**config.mk**
```make
export PLATFORM = asap7
export DESIGN_NAME = ex_mem_stage_reg
export DESIGN_NICKNAME = d
export VERILOG_FILES = /design/src/rtl/ex_mem_stage_reg.sv
export SDC_FILE = /design/constraint.sdc
export NUM_CORES = 1
export LEC_CHECK = 0
export ABC_CLOCK_PERIOD_IN_PS = 290
export BUFFER_PORTS_ARGS = -buffer_cell BUFx2_ASAP7_75t_R
export CAP_MARGIN = 20
export CORE_ASPECT_RATIO = 0.6
export CORE_MARGIN = 0.75
export CORE_UTILIZATION = 43
export CORNER = TC
export DETAILED_ROUTE_END_ITERATION = 7
export GPL_ROUTABILITY_DRIVEN = 0
export PLACE_DENSITY = 0.65
export SYNTH_ARGS = -nofsm -noshare
export SYNTH_HDL_FRONTEND = slang
export SYNTH_SLANG_ARGS = --single-unit
```
**constraint.sdc**
```tcl
# times in ps, capacitances in fF
create_clock -name clk -period 290 [get_ports clk]
set_clock_uncertainty 5 [all_clocks]
set_input_delay 14.5 -clock clk [delete_from_list [all_inputs] [get_ports clk]]
set_output_delay 14.5 -clock clk [all_outputs]
set_load 2 [all_outputs]
```
**src/rtl/ex_mem_stage_reg.sv**
```systemverilog
// ex_mem_stage_reg: EX->MEM pipeline register with valid/ready handshake and
// a 2-entry skid buffer (main + skid). ex_ready comes straight from a flop
// (~skid_v), so MEM backpressure never reaches EX combinationally.
//
// Ports:
//   clk, rst_n        rising-edge clock, async active-low reset
//   flush             synchronous squash of all held entries
//   ex_valid/ex_ready EX-side handshake
//   ex_aluresult, ex_swdata, ex_writeaddr, ex_aluop, ex_ctrl  EX payload
//   mem_valid/mem_ready MEM-side handshake
//   mem_aluresult, mem_swdata, mem_writeaddr, mem_aluop  held payload
//   mem_ctrl          {memwrite,memread,regwrite,memtoreg}, gated by mem_valid
//   stall_cnt, bubble_cnt  saturating perf counters (only with EXMEM_PERF_EN)
//
// Optional feature macro: EXMEM_PERF_EN (adds the performance counters).
module ex_mem_stage_reg #(
  parameter int DATA_W  = 32,
  parameter int REG_AW  = 5,
  parameter int ALUOP_W = 5,
  parameter int CNT_W   = 16
) (
  input  logic               clk,
  input  logic               rst_n,
  input  logic               flush,
  input  logic               ex_valid,
  output logic               ex_ready,
  input  logic [DATA_W-1:0]  ex_aluresult,
  input  logic [DATA_W-1:0]  ex_swdata,
  input  logic [REG_AW-1:0]  ex_writeaddr,
  input  logic [ALUOP_W-1:0] ex_aluop,
  input  logic [3:0]         ex_ctrl,
  output logic               mem_valid,
  input  logic               mem_ready,
  output logic [DATA_W-1:0]  mem_aluresult,
  output logic [DATA_W-1:0]  mem_swdata,
  output logic [REG_AW-1:0]  mem_writeaddr,
  output logic [ALUOP_W-1:0] mem_aluop,
  output logic [3:0]         mem_ctrl
`ifdef EXMEM_PERF_EN
  ,
  output logic [CNT_W-1:0]   stall_cnt,
  output logic [CNT_W-1:0]   bubble_cnt
`endif
);

  typedef struct packed {
    logic [DATA_W-1:0]  aluresult;
    logic [DATA_W-1:0]  swdata;
    logic [REG_AW-1:0]  writeaddr;
    logic [ALUOP_W-1:0] aluop;
    logic [3:0]         ctrl;
  } payload_t;

  payload_t in_p, main_p, skid_p;
  logic     main_v, skid_v;
  logic     in_xfer, out_xfer;

  assign in_p     = {ex_aluresult, ex_swdata, ex_writeaddr, ex_aluop, ex_ctrl};
  assign ex_ready = ~skid_v;
  assign in_xfer  = ex_valid & ~skid_v;
  assign out_xfer = main_v & mem_ready;

  // State {main_v,skid_v}: 00 EMPTY, 10 ONE, 11 FULL. The skid entry is
  // always older than anything new, so FULL refuses input until it drains.
  always_ff @(posedge clk or negedge rst_n) begin
    if (!rst_n) begin
      main_v <= 1'b0;
      skid_v <= 1'b0;
      main_p <= '0;
      skid_p <= '0;
    end else if (flush) begin
      // Payload is left alone; only validity is squashed.
      main_v <= 1'b0;
      skid_v <= 1'b0;
    end else begin
      case ({main_v, skid_v})
        2'b00: if (in_xfer) begin
          main_p <= in_p;
          main_v <= 1'b1;
        end
        2'b10: begin
          if (in_xfer && out_xfer) main_p <= in_p;
          else if (out_xfer)       main_v <= 1'b0;
          else if (in_xfer) begin
            skid_p <= in_p;
            skid_v <= 1'b1;
          end
        end
        2'b11: if (out_xfer) begin
          main_p <= skid_p;
          skid_v <= 1'b0;
        end
        default: begin
          main_v <= 1'b0;
          skid_v <= 1'b0;
        end
      endcase
    end
  end

  assign mem_valid     = main_v;
  assign mem_aluresult = main_p.aluresult;
  assign mem_swdata    = main_p.swdata;
  assign mem_writeaddr = main_p.writeaddr;
  assign mem_aluop     = main_p.aluop;
  assign mem_ctrl      = main_p.ctrl & {4{main_v}};

`ifdef EXMEM_PERF_EN
  // Saturating counters; only reset clears them, flush does not.
  always_ff @(posedge clk or negedge rst_n) begin
    if (!rst_n) begin
      stall_cnt  <= '0;
      bubble_cnt <= '0;
    end else begin
      if (main_v && !mem_ready && !(&stall_cnt)) stall_cnt <= stall_cnt + 1'b1;
      if (!main_v && !(&bubble_cnt))             bubble_cnt <= bubble_cnt + 1'b1;
    end
  end
`endif

endmodule
```
==> results of run 1 <==
[layout make-up]
type / instances / area share [%]
sequential: 158 / 37.3
multi-input combinational: 482 / 28.6
inverter: 78 / 2.13
timing repair buffer: 444 / 21.3
clock buffer: 26 / 4.27
tap: 94 / 1.71
tie: 158 / 4.31
clock inverter: 6 / 0.309
[per-stage QoR]
stage | setup TNS, ps | hold slack (ps) | worst slack [ps]
6_report | -49.5 | 3.52 | -5.82
2_1_floorplan | 0 | -11.7 | 21.1
3_3_place_gp | 0 | 25.6 | 20.8
3_5_place_dp | 0 | 25.5 | 14.5
5_1_grt | -66.9 | 0.0829 | -6.82
4_1_cts | 0 | -26.9 | 3.55
[power breakdown]
| group | leakage [nW] | internal (W) | switching [W] |
|---|---|---|---|
| Clock | 11.2 | 0.000502 | 0.000280 |
| Sequential | 28.9 | 0.000768 | 0.0000954 |
| Combinational | 72.6 | 0.000311 | 0.000257 |
| Total | 113 | 0.00158 | 0.000633 |
[cell families after synthesis]
kind of cell / Yosys count / synth area share, %
flip-flops: 158 / 50.2
other: 1 / 0.0367
buffers and inverters: 212 / 11.5
AO/OA/AOI/OAI: 316 / 26.1
AND/OR/NAND/NOR: 166 / 12.2
[final timing paths]
check | from | to | slack, ps | cells past startpoint
setup / recovery | mem_valid | mem_aluresult[4] | -6 | 6
hold / removal | ex_aluresult[29] | skid_p[75] | 4 | 5
setup reg to reg | mem_valid | mem_aluresult[4] | -6 | 6
hold reg to reg | skid_p[15] | mem_swdata[1] | 62 | 2
max in group asynchronous | rst_n | main_p[0] | 200 | 5
min in group asynchronous | rst_n | skid_p[59] | 11 | 5
[what timing repair did]
action                     CTS  global route
setup buffers                0             2
hold endpoints to repair   189            22
resized for setup            0             3
setup endpoints to repair    0            64
hold buffers               237            24
[registers in the layout, indices dropped and copies added, names as in the netlist]
register and cells:
mem_aluresult 32, skid_v 1, mem_aluop 5, mem_writeaddr 5, mem_swdata 32, main_p 4
mem_valid 1, skid_p 78
[worst reg2reg max path: stages, from the launching register on]
cell and delay (ps):
DFFASRHQNx1_ASAP7_75t_R 63, BUFx3_ASAP7_75t_R 30, NOR2x1_ASAP7_75t_R 24, BUFx24_ASAP7_75t_R 41, NOR2x1_ASAP7_75t_R 70, AO21x1_ASAP7_75t_R 28, AOI21x1_ASAP7_75t_R 13
[synthesized netlist by cell type]
master,instances,area [um2]
OAI21x1_ASAP7_75t_R,1,0.117
OR3x1_ASAP7_75t_R,1,0.0875
AND4x1_ASAP7_75t_R,1,0.102
AO21x1_ASAP7_75t_R,158,13.8
NOR2x2_ASAP7_75t_R,1,0.146
BUFx4f_ASAP7_75t_R,3,0.350
NOR2x1_ASAP7_75t_R,162,14.2
NAND2x1_ASAP7_75t_R,1,0.0875
DFFASRHQNx1_ASAP7_75t_R,158,59.9
BUFx6f_ASAP7_75t_R,3,0.437
BUFx3_ASAP7_75t_R,10,0.875
BUFx2_ASAP7_75t_R,118,8.60
TIEHIx1_ASAP7_75t_R,1,0.0437
INVx1_ASAP7_75t_R,78,3.41
OA21x2_ASAP7_75t_R,78,7.96
AOI21x1_ASAP7_75t_R,79,9.21
[per-layer routing]
metal / share of wire [%] / global-route usage [%] / routed length [um]
M3: 48 / 18.4 / 1240
M7: 0 / 0 / 0
M5: 3.1 / 2.73 / 81
M2: 40 / 22.6 / 1020
M6: 0 / 0 / 0
M4: 8.8 / 3.18 / 227
==> metrics.txt, run 1 <==
# TYPE chip_impl_metric gauge
chip_impl_info{name="outcome",value="complete, but fails checks"} 1
chip_impl_info{name="violations",value="setup timing"} 1
chip_impl_metric{name="max_stage_delay",unit="ps"} 63
chip_impl_info{name="critical-path-slowest-cell",value="DFFASRHQNx1_ASAP7_75t_R"} 1
chip_impl_metric{name="setup-violations-final",unit=""} 13
chip_impl_metric{name="clock_transition_time_at_the_flip_flop_clock_pins_of_the_worst_setup_and_hold_paths",unit="ps"} 13
chip_impl_metric{name="placement_rows",unit=""} 47
chip_impl_metric{name="place.detailed.hpwl",unit="um"} 1520
chip_impl_metric{name="timing.final.crit_share",unit="%"} 102
chip_impl_metric{name="final_cell_count_no_fill",unit=""} 1446
chip_impl_metric{name="drt-pass1-iter-count",unit=""} 4
chip_impl_metric{name="critical_path_buf_inv_count",unit=""} 2
chip_impl_info{name="worst_path_most_repeated_cell",value="NOR2x1_ASAP7_75t_R"} 1
chip_impl_metric{name="drt_first_iter_violations",unit=""} 195
chip_impl_metric{name="crit_path_max_fanout",unit=""} 104
chip_impl_metric{name="cts_max_path_buffers",unit=""} 2
chip_impl_metric{name="detail_route.vias_per_cell",unit=""} 6.25
chip_impl_metric{name="final.min_clock_period",unit="ps"} 296
chip_impl_metric{name="port_buffers",unit=""} 162
chip_impl_metric{name="arrival",unit="ps"} 345
chip_impl_metric{name="syn_area_per_cell",unit="um2"} 0.140
chip_impl_metric{name="netlist_area",unit="um2"} 119
chip_impl_metric{name="htree_levels",unit=""} 4
chip_impl_metric{name="max_clock_freq",unit="MHz"} 3380
chip_impl_metric{name="pins_over_their_slew_limit",unit=""} 0
chip_impl_metric{name="synth.yosys.warnings",unit=""} 1
chip_impl_metric{name="headroom_to_the_max_slew_limit",unit="%"} 52.7
chip_impl_metric{name="finalPower",unit="W"} 0.00221
chip_impl_metric{name="antenna-diode-count",unit=""} 0
chip_impl_metric{name="dr_vias",unit=""} 9034
chip_impl_metric{name="post_synth_inst_count",unit=""} 853
chip_impl_metric{name="setup_slack",unit="ps"} -5.82
chip_impl_metric{name="multi_input_area",unit="um2"} 45.9
chip_impl_metric{name="fin_util",unit="%"} 58.8
chip_impl_info{name="layout.cells.most_common_list",value="BUFx2_ASAP7_75t_R, NOR2x1_ASAP7_75t_R, DFFASRHQNx1_ASAP7_75t_R, TIEHIx1_ASAP7_75t_R, AO21x1_ASAP7_75t_R"} 1
chip_impl_metric{name="grt_max_degree",unit=""} 107
chip_impl_metric{name="syn_to_final_growth",unit="%"} 34.4
chip_impl_metric{name="routed_wire_length_per_instance",unit="um"} 1.78
chip_impl_metric{name="top_level_ports",unit=""} 163
chip_impl_metric{name="reg_area",unit="um2"} 59.9
chip_impl_info{name="crit_path_cell_trace",value="BUFx3, NOR2x1, BUFx24, NOR2x1, AO21x1, AOI21x1"} 1
chip_impl_metric{name="num-nets-final",unit=""} 1422
chip_impl_info{name="tritoncts_clock_tree",value="done"} 1
chip_impl_info{name="cpLargestDelayFamily",value="buffers and inverters"} 1
chip_impl_info{name="final_common_cell",value="BUFx2_ASAP7_75t_R"} 1
chip_impl_metric{name="area_inside_the_core_boundary",unit="um2"} 273
chip_impl_metric{name="worstPathRequired",unit="ps"} 339
chip_impl_metric{name="final_layout_size_suffix_gt1_share",unit="%"} 41.3
chip_impl_metric{name="post-route-drc-count",unit=""} 0
chip_impl_metric{name="yosys_register_bits",unit=""} 158
chip_impl_metric{name="vias_in_the_first_global_route",unit=""} 8633
chip_impl_metric{name="floorplan.die.width",unit="um"} 23.0
chip_impl_info{name="timing_worst_setup_path_type",value="reg -> reg"} 1
chip_impl_info{name="worst_min_delay_path_category",value="in -> reg"} 1
chip_impl_metric{name="routed_wirelength",unit="um"} 2570
chip_impl_metric{name="vdd_ir_drop_max",unit="uV"} 5550
chip_impl_metric{name="post_dp_cell_area",unit="um2"} 133
chip_impl_metric{name="leakagePower",unit="nW"} 113
chip_impl_info{name="end_kind",value="flip-flop"} 1
chip_impl_metric{name="grt_usage",unit="%"} 9.54
chip_impl_info{name="crit_path_start_kind",value="flip-flop"} 1
chip_impl_metric{name="wire_length_of_the_first_global_routing_pass",unit="um"} 4120
chip_impl_metric{name="clock_latency",unit="ps"} 79
chip_impl_metric{name="fp.dieArea",unit="um2"} 331
chip_impl_metric{name="initial_core_util",unit="%"} 43.8
chip_impl_metric{name="drv_cap",unit=""} 0
chip_impl_metric{name="cts_made_buffers",unit=""} 17
chip_impl_metric{name="synth_cell_type_count",unit=""} 16
chip_impl_metric{name="synth_seq_area_share",unit="%"} 50.2
chip_impl_info{name="root_buffer",value="BUFx8_ASAP7_75t_R"} 1
chip_impl_metric{name="total_power_divided_by_cell_area",unit="mW/mm2"} 13800
chip_impl_metric{name="stdcell_area",unit="um2"} 160
chip_impl_metric{name="layout.filler_cells",unit=""} 1406
chip_impl_metric{name="detail-route-antenna-nets",unit=""} 0
chip_impl_metric{name="placed_cells_incl_taps",unit=""} 1150
chip_impl_metric{name="floorplan.die.height",unit="um"} 14.4
chip_impl_metric{name="worst_pin_slew",unit="ps"} 151
chip_impl_metric{name="clkSinkCount",unit=""} 158
chip_impl_metric{name="hold_violations",unit=""} 0
chip_impl_metric{name="grt.overflow.total",unit=""} 0
Power figures use the tool's default switching activity.
==> inputs of run 2 (changes only) <==
--- a/config.mk
+++ b/config.mk
@@ -12,9 +12,11 @@
 export CORE_MARGIN = 0.75
 export CORE_UTILIZATION = 43
 export CORNER = TC
+export CTS_CLUSTER_SIZE = 28
 export DETAILED_ROUTE_END_ITERATION = 7
 export GPL_ROUTABILITY_DRIVEN = 0
 export PLACE_DENSITY = 0.65
+export RECOVER_POWER = 25
 export SYNTH_ARGS = -nofsm -noshare
 export SYNTH_HDL_FRONTEND = slang
 export SYNTH_SLANG_ARGS = --single-unit
==> metrics.txt, run 2 (synthesis results as in run 1) <==
# TYPE chip_impl_metric gauge
chip_impl_info{name="outcome",value="complete, but fails checks"} 1
chip_impl_info{name="violations",value="setup timing"} 1
chip_impl_metric{name="detail_route.vias_per_cell",unit=""} 6.25
chip_impl_metric{name="port_buffers",unit=""} 162
chip_impl_metric{name="dr_vias",unit=""} 9031
chip_impl_metric{name="final.min_clock_period",unit="ps"} 296
chip_impl_metric{name="setup-violations-final",unit=""} 13
chip_impl_metric{name="antenna-diode-count",unit=""} 0
chip_impl_info{name="tritoncts_clock_tree",value="done"} 1
chip_impl_info{name="registers.top_by_ff_count",value="skid_p"} 1
chip_impl_metric{name="htree_levels",unit=""} 4
chip_impl_metric{name="drt-pass1-iter-count",unit=""} 4
chip_impl_metric{name="setup_slack",unit="ps"} -5.82
chip_impl_metric{name="layout.filler_cells",unit=""} 1409
chip_impl_metric{name="routed_wire_length_per_instance",unit="um"} 1.78
chip_impl_metric{name="max_clock_freq",unit="MHz"} 3380
chip_impl_metric{name="headroom_to_the_max_slew_limit",unit="%"} 51.1
chip_impl_metric{name="wire_length_of_the_first_global_routing_pass",unit="um"} 4120
chip_impl_metric{name="grt_max_degree",unit=""} 107
chip_impl_metric{name="leakagePower",unit="nW"} 112
chip_impl_metric{name="clock_latency",unit="ps"} 79
chip_impl_metric{name="timing.setup.tns",unit="ps"} -49.4
chip_impl_metric{name="grt_usage",unit="%"} 9.54
chip_impl_metric{name="vias_in_the_first_global_route",unit=""} 8633
chip_impl_metric{name="grt.overflow.total",unit=""} 0
chip_impl_metric{name="routed_wirelength",unit="um"} 2570
chip_impl_metric{name="fp.dieArea",unit="um2"} 331
chip_impl_metric{name="cts_max_path_buffers",unit=""} 2
chip_impl_metric{name="arrival",unit="ps"} 345
chip_impl_metric{name="clkSinkCount",unit=""} 158
chip_impl_metric{name="top_level_ports",unit=""} 163
chip_impl_metric{name="post-place-ws",unit="ps"} 14.5
chip_impl_metric{name="drt_first_iter_violations",unit=""} 195
chip_impl_metric{name="timing.final.crit_share",unit="%"} 102
chip_impl_metric{name="finalPower",unit="W"} 0.00221
chip_impl_metric{name="largest_register_ff_count",unit=""} 78
chip_impl_metric{name="syn_to_final_growth",unit="%"} 34.3
chip_impl_metric{name="worstPathRequired",unit="ps"} 339
chip_impl_metric{name="final_layout_size_suffix_gt1_share",unit="%"} 41.3
chip_impl_metric{name="vdd_ir_drop_max",unit="uV"} 5550
chip_impl_info{name="crit_path_start_kind",value="flip-flop"} 1
chip_impl_metric{name="reg_area",unit="um2"} 59.9
chip_impl_info{name="timing_worst_setup_path_type",value="reg -> reg"} 1
chip_impl_metric{name="detail-route-antenna-nets",unit=""} 0
chip_impl_metric{name="worst_pin_slew",unit="ps"} 157
chip_impl_metric{name="floorplan.die.width",unit="um"} 23.0
chip_impl_info{name="root_buffer",value="BUFx8_ASAP7_75t_R"} 1
chip_impl_metric{name="crit_path_max_fanout",unit=""} 104
chip_impl_metric{name="multi_input_area",unit="um2"} 45.9
chip_impl_metric{name="fin_util",unit="%"} 58.7
chip_impl_metric{name="drv_cap",unit=""} 0
chip_impl_metric{name="floorplan.die.height",unit="um"} 14.4
chip_impl_metric{name="place.detailed.hpwl",unit="um"} 1520
chip_impl_metric{name="pins_over_their_slew_limit",unit=""} 0
chip_impl_metric{name="area_inside_the_core_boundary",unit="um2"} 273
chip_impl_info{name="layout.cells.most_common_list",value="BUFx2_ASAP7_75t_R, NOR2x1_ASAP7_75t_R, DFFASRHQNx1_ASAP7_75t_R, TIEHIx1_ASAP7_75t_R, AO21x1_ASAP7_75t_R"} 1
chip_impl_info{name="end_kind",value="flip-flop"} 1
chip_impl_metric{name="clock_transition_time_at_the_flip_flop_clock_pins_of_the_worst_setup_and_hold_paths",unit="ps"} 13
chip_impl_info{name="final_common_cell",value="BUFx2_ASAP7_75t_R"} 1
chip_impl_metric{name="initial_core_util",unit="%"} 43.8
chip_impl_metric{name="post-route-drc-count",unit=""} 0
chip_impl_metric{name="hold_violations",unit=""} 0
chip_impl_metric{name="placement_rows",unit=""} 47
chip_impl_metric{name="total_power_divided_by_cell_area",unit="mW/mm2"} 13800
chip_impl_metric{name="num-nets-final",unit=""} 1422
chip_impl_metric{name="cts_made_buffers",unit=""} 17
chip_impl_info{name="worst_min_delay_path_category",value="in -> reg"} 1
-- run 2: layer usage --
metal | track usage (%) | wire (um) | up-vias
M6 | 0 | 0 | 0
M2 | 22.6 | 1020 | 4923
M1 | - | - | 3490
M4 | 3.18 | 227 | 127
M3 | 18.4 | 1240 | 491
M5 | 2.73 | 81 | 0
M7 | 0 | 0 | -
-- run 2: path summary, 6_finish.rpt --
kind,from,cells after the start,to,slack [ps]
min,ex_aluresult[29],5,skid_p[75],4
max in group asynchronous,rst_n,5,skid_p[50],199
min in group asynchronous,rst_n,5,skid_p[31],18
min reg2reg,skid_p[15],2,mem_swdata[1],62
max reg2reg,mem_valid,6,mem_aluresult[4],-6
max,mem_valid,6,mem_aluresult[4],-6
-- run 2: report_power, final --
part           leakage (nW)  switching [W]  internal (W)  total, W
Sequential             28.9      0.0000955      0.000769  0.000864
Clock                  11.2       0.000280      0.000502  0.000782
Combinational          72.3       0.000257      0.000310  0.000567
Total                   112       0.000633       0.00158   0.00221
-- run 2: final cells by class --
| cell class | count | area share (%) |
|---|---|---|
| Sequential cell | 158 | 37.4 |
| Multi-Input combinational cell | 482 | 28.6 |
| Timing Repair Buffer | 444 | 21.3 |
| Tie cell | 158 | 4.31 |
| Clock buffer | 26 | 4.28 |
| Inverter | 78 | 2.13 |
| Tap cell | 94 | 1.71 |
| Clock inverter | 6 | 0.309 |
-- run 2: through the flow --
stage	cell area (um2)	cells	hold WS [ps]
floorplan	126	1010	-11.7
global placement	133	1150	25.6
detailed placement	133	1150	25.5
CTS	158	1419	-26.9
global route	160	1446	0.0829
finish	160	1446	3.52
-- run 2: critical path, cell delays in order (launching register included) --
cell	delay, ps
DFFASRHQNx1_ASAP7_75t_R	63
BUFx3_ASAP7_75t_R	29
NOR2x1_ASAP7_75t_R	24
BUFx24_ASAP7_75t_R	40
NOR2x1_ASAP7_75t_R	25
AO21x1_ASAP7_75t_R	28
AOI21x1_ASAP7_75t_R	13
-- run 2: what timing repair did --
| action | in CTS | in global routing |
|---|---|---|
| endpoints found under the hold margin | 189 | 22 |
| hold buffers | 237 | 24 |
| gates resized for setup | 0 | 3 |
| setup endpoints to repair | 0 | 64 |
| setup buffers | 0 | 2 |
==> inputs of run 3 (changes only) <==
--- a/config.mk
+++ b/config.mk
@@ -5,7 +5,7 @@
 export SDC_FILE = /design/constraint.sdc
 export NUM_CORES = 1
 export LEC_CHECK = 0
-export ABC_CLOCK_PERIOD_IN_PS = 290
+export ABC_CLOCK_PERIOD_IN_PS = 360
 export BUFFER_PORTS_ARGS = -buffer_cell BUFx2_ASAP7_75t_R
 export CAP_MARGIN = 20
 export CORE_ASPECT_RATIO = 0.6
@@ -15,6 +15,7 @@
 export CTS_CLUSTER_SIZE = 28
 export DETAILED_ROUTE_END_ITERATION = 7
 export GPL_ROUTABILITY_DRIVEN = 0
+export GPL_TIMING_DRIVEN = 0
 export PLACE_DENSITY = 0.65
 export RECOVER_POWER = 25
 export SYNTH_ARGS = -nofsm -noshare
==> constraint.sdc (replaced) <==
# times in ps, capacitances in fF
create_clock -name clk -period 360 [get_ports clk]
set_clock_uncertainty 5 [all_clocks]
set_input_delay 18 -clock clk [delete_from_list [all_inputs] [get_ports clk]]
set_output_delay 18 -clock clk [all_outputs]
set_load 2 [all_outputs]
==> metrics.txt, run 3 (synthesis results as in run 1) <==
# TYPE chip_impl_metric gauge
chip_impl_metric{name="htree_levels",unit=""} 4
chip_impl_metric{name="floorplan.die.width",unit="um"} 23.0
chip_impl_info{name="timing_worst_setup_path_type",value="reg -> reg"} 1
chip_impl_info{name="timing.hold.worst_endpoint",value="mem_aluresult[23]"} 1
chip_impl_metric{name="wire_length_of_the_first_global_routing_pass",unit="um"} 4420
chip_impl_metric{name="drt-pass1-iter-count",unit=""} 3
chip_impl_metric{name="dr_vias",unit=""} 9474
chip_impl_info{name="root_buffer",value="BUFx8_ASAP7_75t_R"} 1
chip_impl_metric{name="top_level_ports",unit=""} 163
chip_impl_metric{name="total_power_divided_by_cell_area",unit="mW/mm2"} 11100
chip_impl_info{name="registers.top_by_ff_count",value="skid_p"} 1
chip_impl_metric{name="finalHoldWorstSlack",unit="ps"} 3.98
chip_impl_info{name="hp-start",value="ex_aluresult[23]"} 1
chip_impl_metric{name="worstPathRequired",unit="ps"} 411
chip_impl_metric{name="place.detailed.hpwl",unit="um"} 1820
chip_impl_metric{name="vias_in_the_first_global_route",unit=""} 9077
chip_impl_metric{name="final_layout_size_suffix_gt1_share",unit="%"} 45.1
chip_impl_info{name="final_common_cell",value="BUFx2_ASAP7_75t_R"} 1
chip_impl_metric{name="syn_to_final_growth",unit="%"} 39.3
chip_impl_metric{name="hold_violations",unit=""} 0
chip_impl_metric{name="placed_cells_incl_taps",unit=""} 1268
chip_impl_info{name="crit_path_start_kind",value="flip-flop"} 1
chip_impl_metric{name="post-route-drc-count",unit=""} 0
chip_impl_metric{name="final.min_clock_period",unit="ps"} 311
chip_impl_metric{name="worstRegToRegCells",unit=""} 6
chip_impl_metric{name="final_cell_count_no_fill",unit=""} 1547
chip_impl_metric{name="max_clock_freq",unit="MHz"} 3210
chip_impl_metric{name="grt_max_degree",unit=""} 70
chip_impl_metric{name="antenna-diode-count",unit=""} 0
chip_impl_metric{name="multi_input_area",unit="um2"} 45.7
chip_impl_info{name="violations",value="slew limit"} 1
chip_impl_info{name="worst_min_delay_path_category",value="in -> reg"} 1
chip_impl_metric{name="worst_pin_slew",unit="ps"} 356
chip_impl_metric{name="detail-route-antenna-nets",unit=""} 0
chip_impl_metric{name="clkSinkCount",unit=""} 158
chip_impl_metric{name="r2r_slack",unit="ps"} 49
chip_impl_info{name="end_kind",value="flip-flop"} 1
chip_impl_metric{name="layout.filler_cells",unit=""} 1495
chip_impl_info{name="layout.cells.most_common_list",value="BUFx2_ASAP7_75t_R, NOR2x1_ASAP7_75t_R, AO21x1_ASAP7_75t_R, DFFASRHQNx1_ASAP7_75t_R, TIEHIx1_ASAP7_75t_R"} 1
chip_impl_metric{name="crit_path_max_fanout",unit=""} 10
chip_impl_metric{name="setup-violations-final",unit=""} 0
chip_impl_metric{name="cts_made_buffers",unit=""} 17
chip_impl_metric{name="fin_util",unit="%"} 60.9
chip_impl_metric{name="dr_wl_m4",unit="um"} 230
chip_impl_info{name="origin_of_the_critical_flop_to_flop_path",value="skid_v"} 1
chip_impl_metric{name="finalPower",unit="W"} 0.00184
chip_impl_metric{name="clock_transition_time_at_the_flip_flop_clock_pins_of_the_worst_setup_and_hold_paths",unit="ps"} 13
chip_impl_metric{name="cts_max_path_buffers",unit=""} 2
chip_impl_metric{name="drv_cap",unit=""} 0
chip_impl_metric{name="routed_wire_length_per_instance",unit="um"} 1.74
chip_impl_info{name="outcome",value="complete, but fails checks"} 1
chip_impl_metric{name="arrival",unit="ps"} 363
chip_impl_metric{name="wl_m2",unit="um"} 1140
chip_impl_metric{name="post_cts.repair.setup_buffers",unit=""} 0
chip_impl_info{name="worst_r2r_endpoint",value="mem_aluresult[14]"} 1
chip_impl_info{name="tritoncts_clock_tree",value="done"} 1
chip_impl_metric{name="leakagePower",unit="nW"} 118
chip_impl_metric{name="cts_hold_repair.buffers",unit=""} 247
chip_impl_metric{name="placement_rows",unit=""} 47
chip_impl_metric{name="reg_area",unit="um2"} 59.9
chip_impl_metric{name="initial_core_util",unit="%"} 43.8
chip_impl_metric{name="vdd_ir_drop_max",unit="uV"} 4840
chip_impl_metric{name="grt_usage",unit="%"} 10.2
chip_impl_metric{name="port_buffers",unit=""} 162
chip_impl_metric{name="num-nets-final",unit=""} 1523
chip_impl_metric{name="post_cts_resized",unit=""} 0
chip_impl_metric{name="routed_wirelength",unit="um"} 2700
chip_impl_metric{name="timing.setup.tns",unit="ps"} 0
chip_impl_metric{name="grt.overflow.total",unit=""} 0
chip_impl_metric{name="area_inside_the_core_boundary",unit="um2"} 273
chip_impl_metric{name="floorplan.die.height",unit="um"} 14.4
chip_impl_metric{name="fp.dieArea",unit="um2"} 331
chip_impl_metric{name="drt_first_iter_violations",unit=""} 190
chip_impl_metric{name="min_delay_path_depth",unit=""} 6
chip_impl_info{name="unrepaired_setup_endpoints_after_global_routing",value="false"} 1
chip_impl_metric{name="headroom_to_the_max_slew_limit",unit="%"} -11.2
chip_impl_metric{name="dr_wl_m3",unit="um"} 1240
chip_impl_metric{name="pins_over_their_slew_limit",unit=""} 51
chip_impl_metric{name="timing.final.crit_share",unit="%"} 86.5
chip_impl_metric{name="clock_latency",unit="ps"} 81
chip_impl_metric{name="largest_register_ff_count",unit=""} 78
chip_impl_metric{name="detail_route.vias_per_cell",unit=""} 6.12
==> run 3: changes by cell type in the layout (fill, tap and decap cells not counted), moves of 2 or more <==
cell	delta
BUFx2_ASAP7_75t_R	+99
BUFx10_ASAP7_75t_R	-6
BUFx4f_ASAP7_75t_R	+3
INVx3_ASAP7_75t_R	+3
BUFx3_ASAP7_75t_R	+2
NOR2x1_ASAP7_75t_R	+2
NOR2x2_ASAP7_75t_R	-2
==> run 3: how the worst max path moves through the flow <==
stage	startpoint	endpoint	cells after the start
CTS	skid_v	skid_v	7
detailed placement	skid_v	mem_aluresult[14]	6
floorplan	skid_v	mem_aluresult[19]	6
global placement	rst_n	mem_aluresult[15]	1
global route	skid_v	mem_aluresult[10]	6
finish	skid_v	mem_aluresult[14]	6
==> run 3: layout make-up <==
| type | instances | share of cell area (%) |
|---|---|---|
| Sequential cell | 158 | 36.0 |
| Multi-Input combinational cell | 482 | 27.5 |
| Timing Repair Buffer | 411 | 18.3 |
| Buffer | 134 | 6.18 |
| Tie cell | 158 | 4.16 |
| Clock buffer | 20 | 3.54 |
| Inverter | 78 | 2.05 |
| Tap cell | 94 | 1.65 |
| Clock inverter | 12 | 0.614 |
==> run 3: power by group <==
group          internal [W]  total, W  switching [W]
registers          0.000619  0.000694      0.0000749
clock network      0.000361  0.000599       0.000238
logic              0.000320  0.000548       0.000229
total               0.00130   0.00184       0.000541
==> run 3: per-layer routing <==
layer	share of wire (%)	track usage (%)	up-vias
M5	3.3	2.69	0
M6	0	0	0
M7	0	0	-
M1	-	-	3692
M2	42	25.6	5139
M4	8.5	3.04	116
M3	46	19.2	527
==> run 3: stage by stage <==
step / setup slack, ps / area, um2
final: 48.5 / 166
after global routing: 34.9 / 166
after CTS: 48.0 / 167
after detailed placement: 51.3 / 142
after global placement: 34.3 / 141
after floorplan: 91.1 / 126
==> run 3: critical path, cell delays in order, from the launching register on <==
cell and delay (ps):
DFFASRHQNx1_ASAP7_75t_R 77, INVx1_ASAP7_75t_R 22, OAI21x1_ASAP7_75t_R 51, NOR2x2_ASAP7_75t_R 40, BUFx6f_ASAP7_75t_R 35, BUFx4f_ASAP7_75t_R 31, AOI21x1_ASAP7_75t_R 16
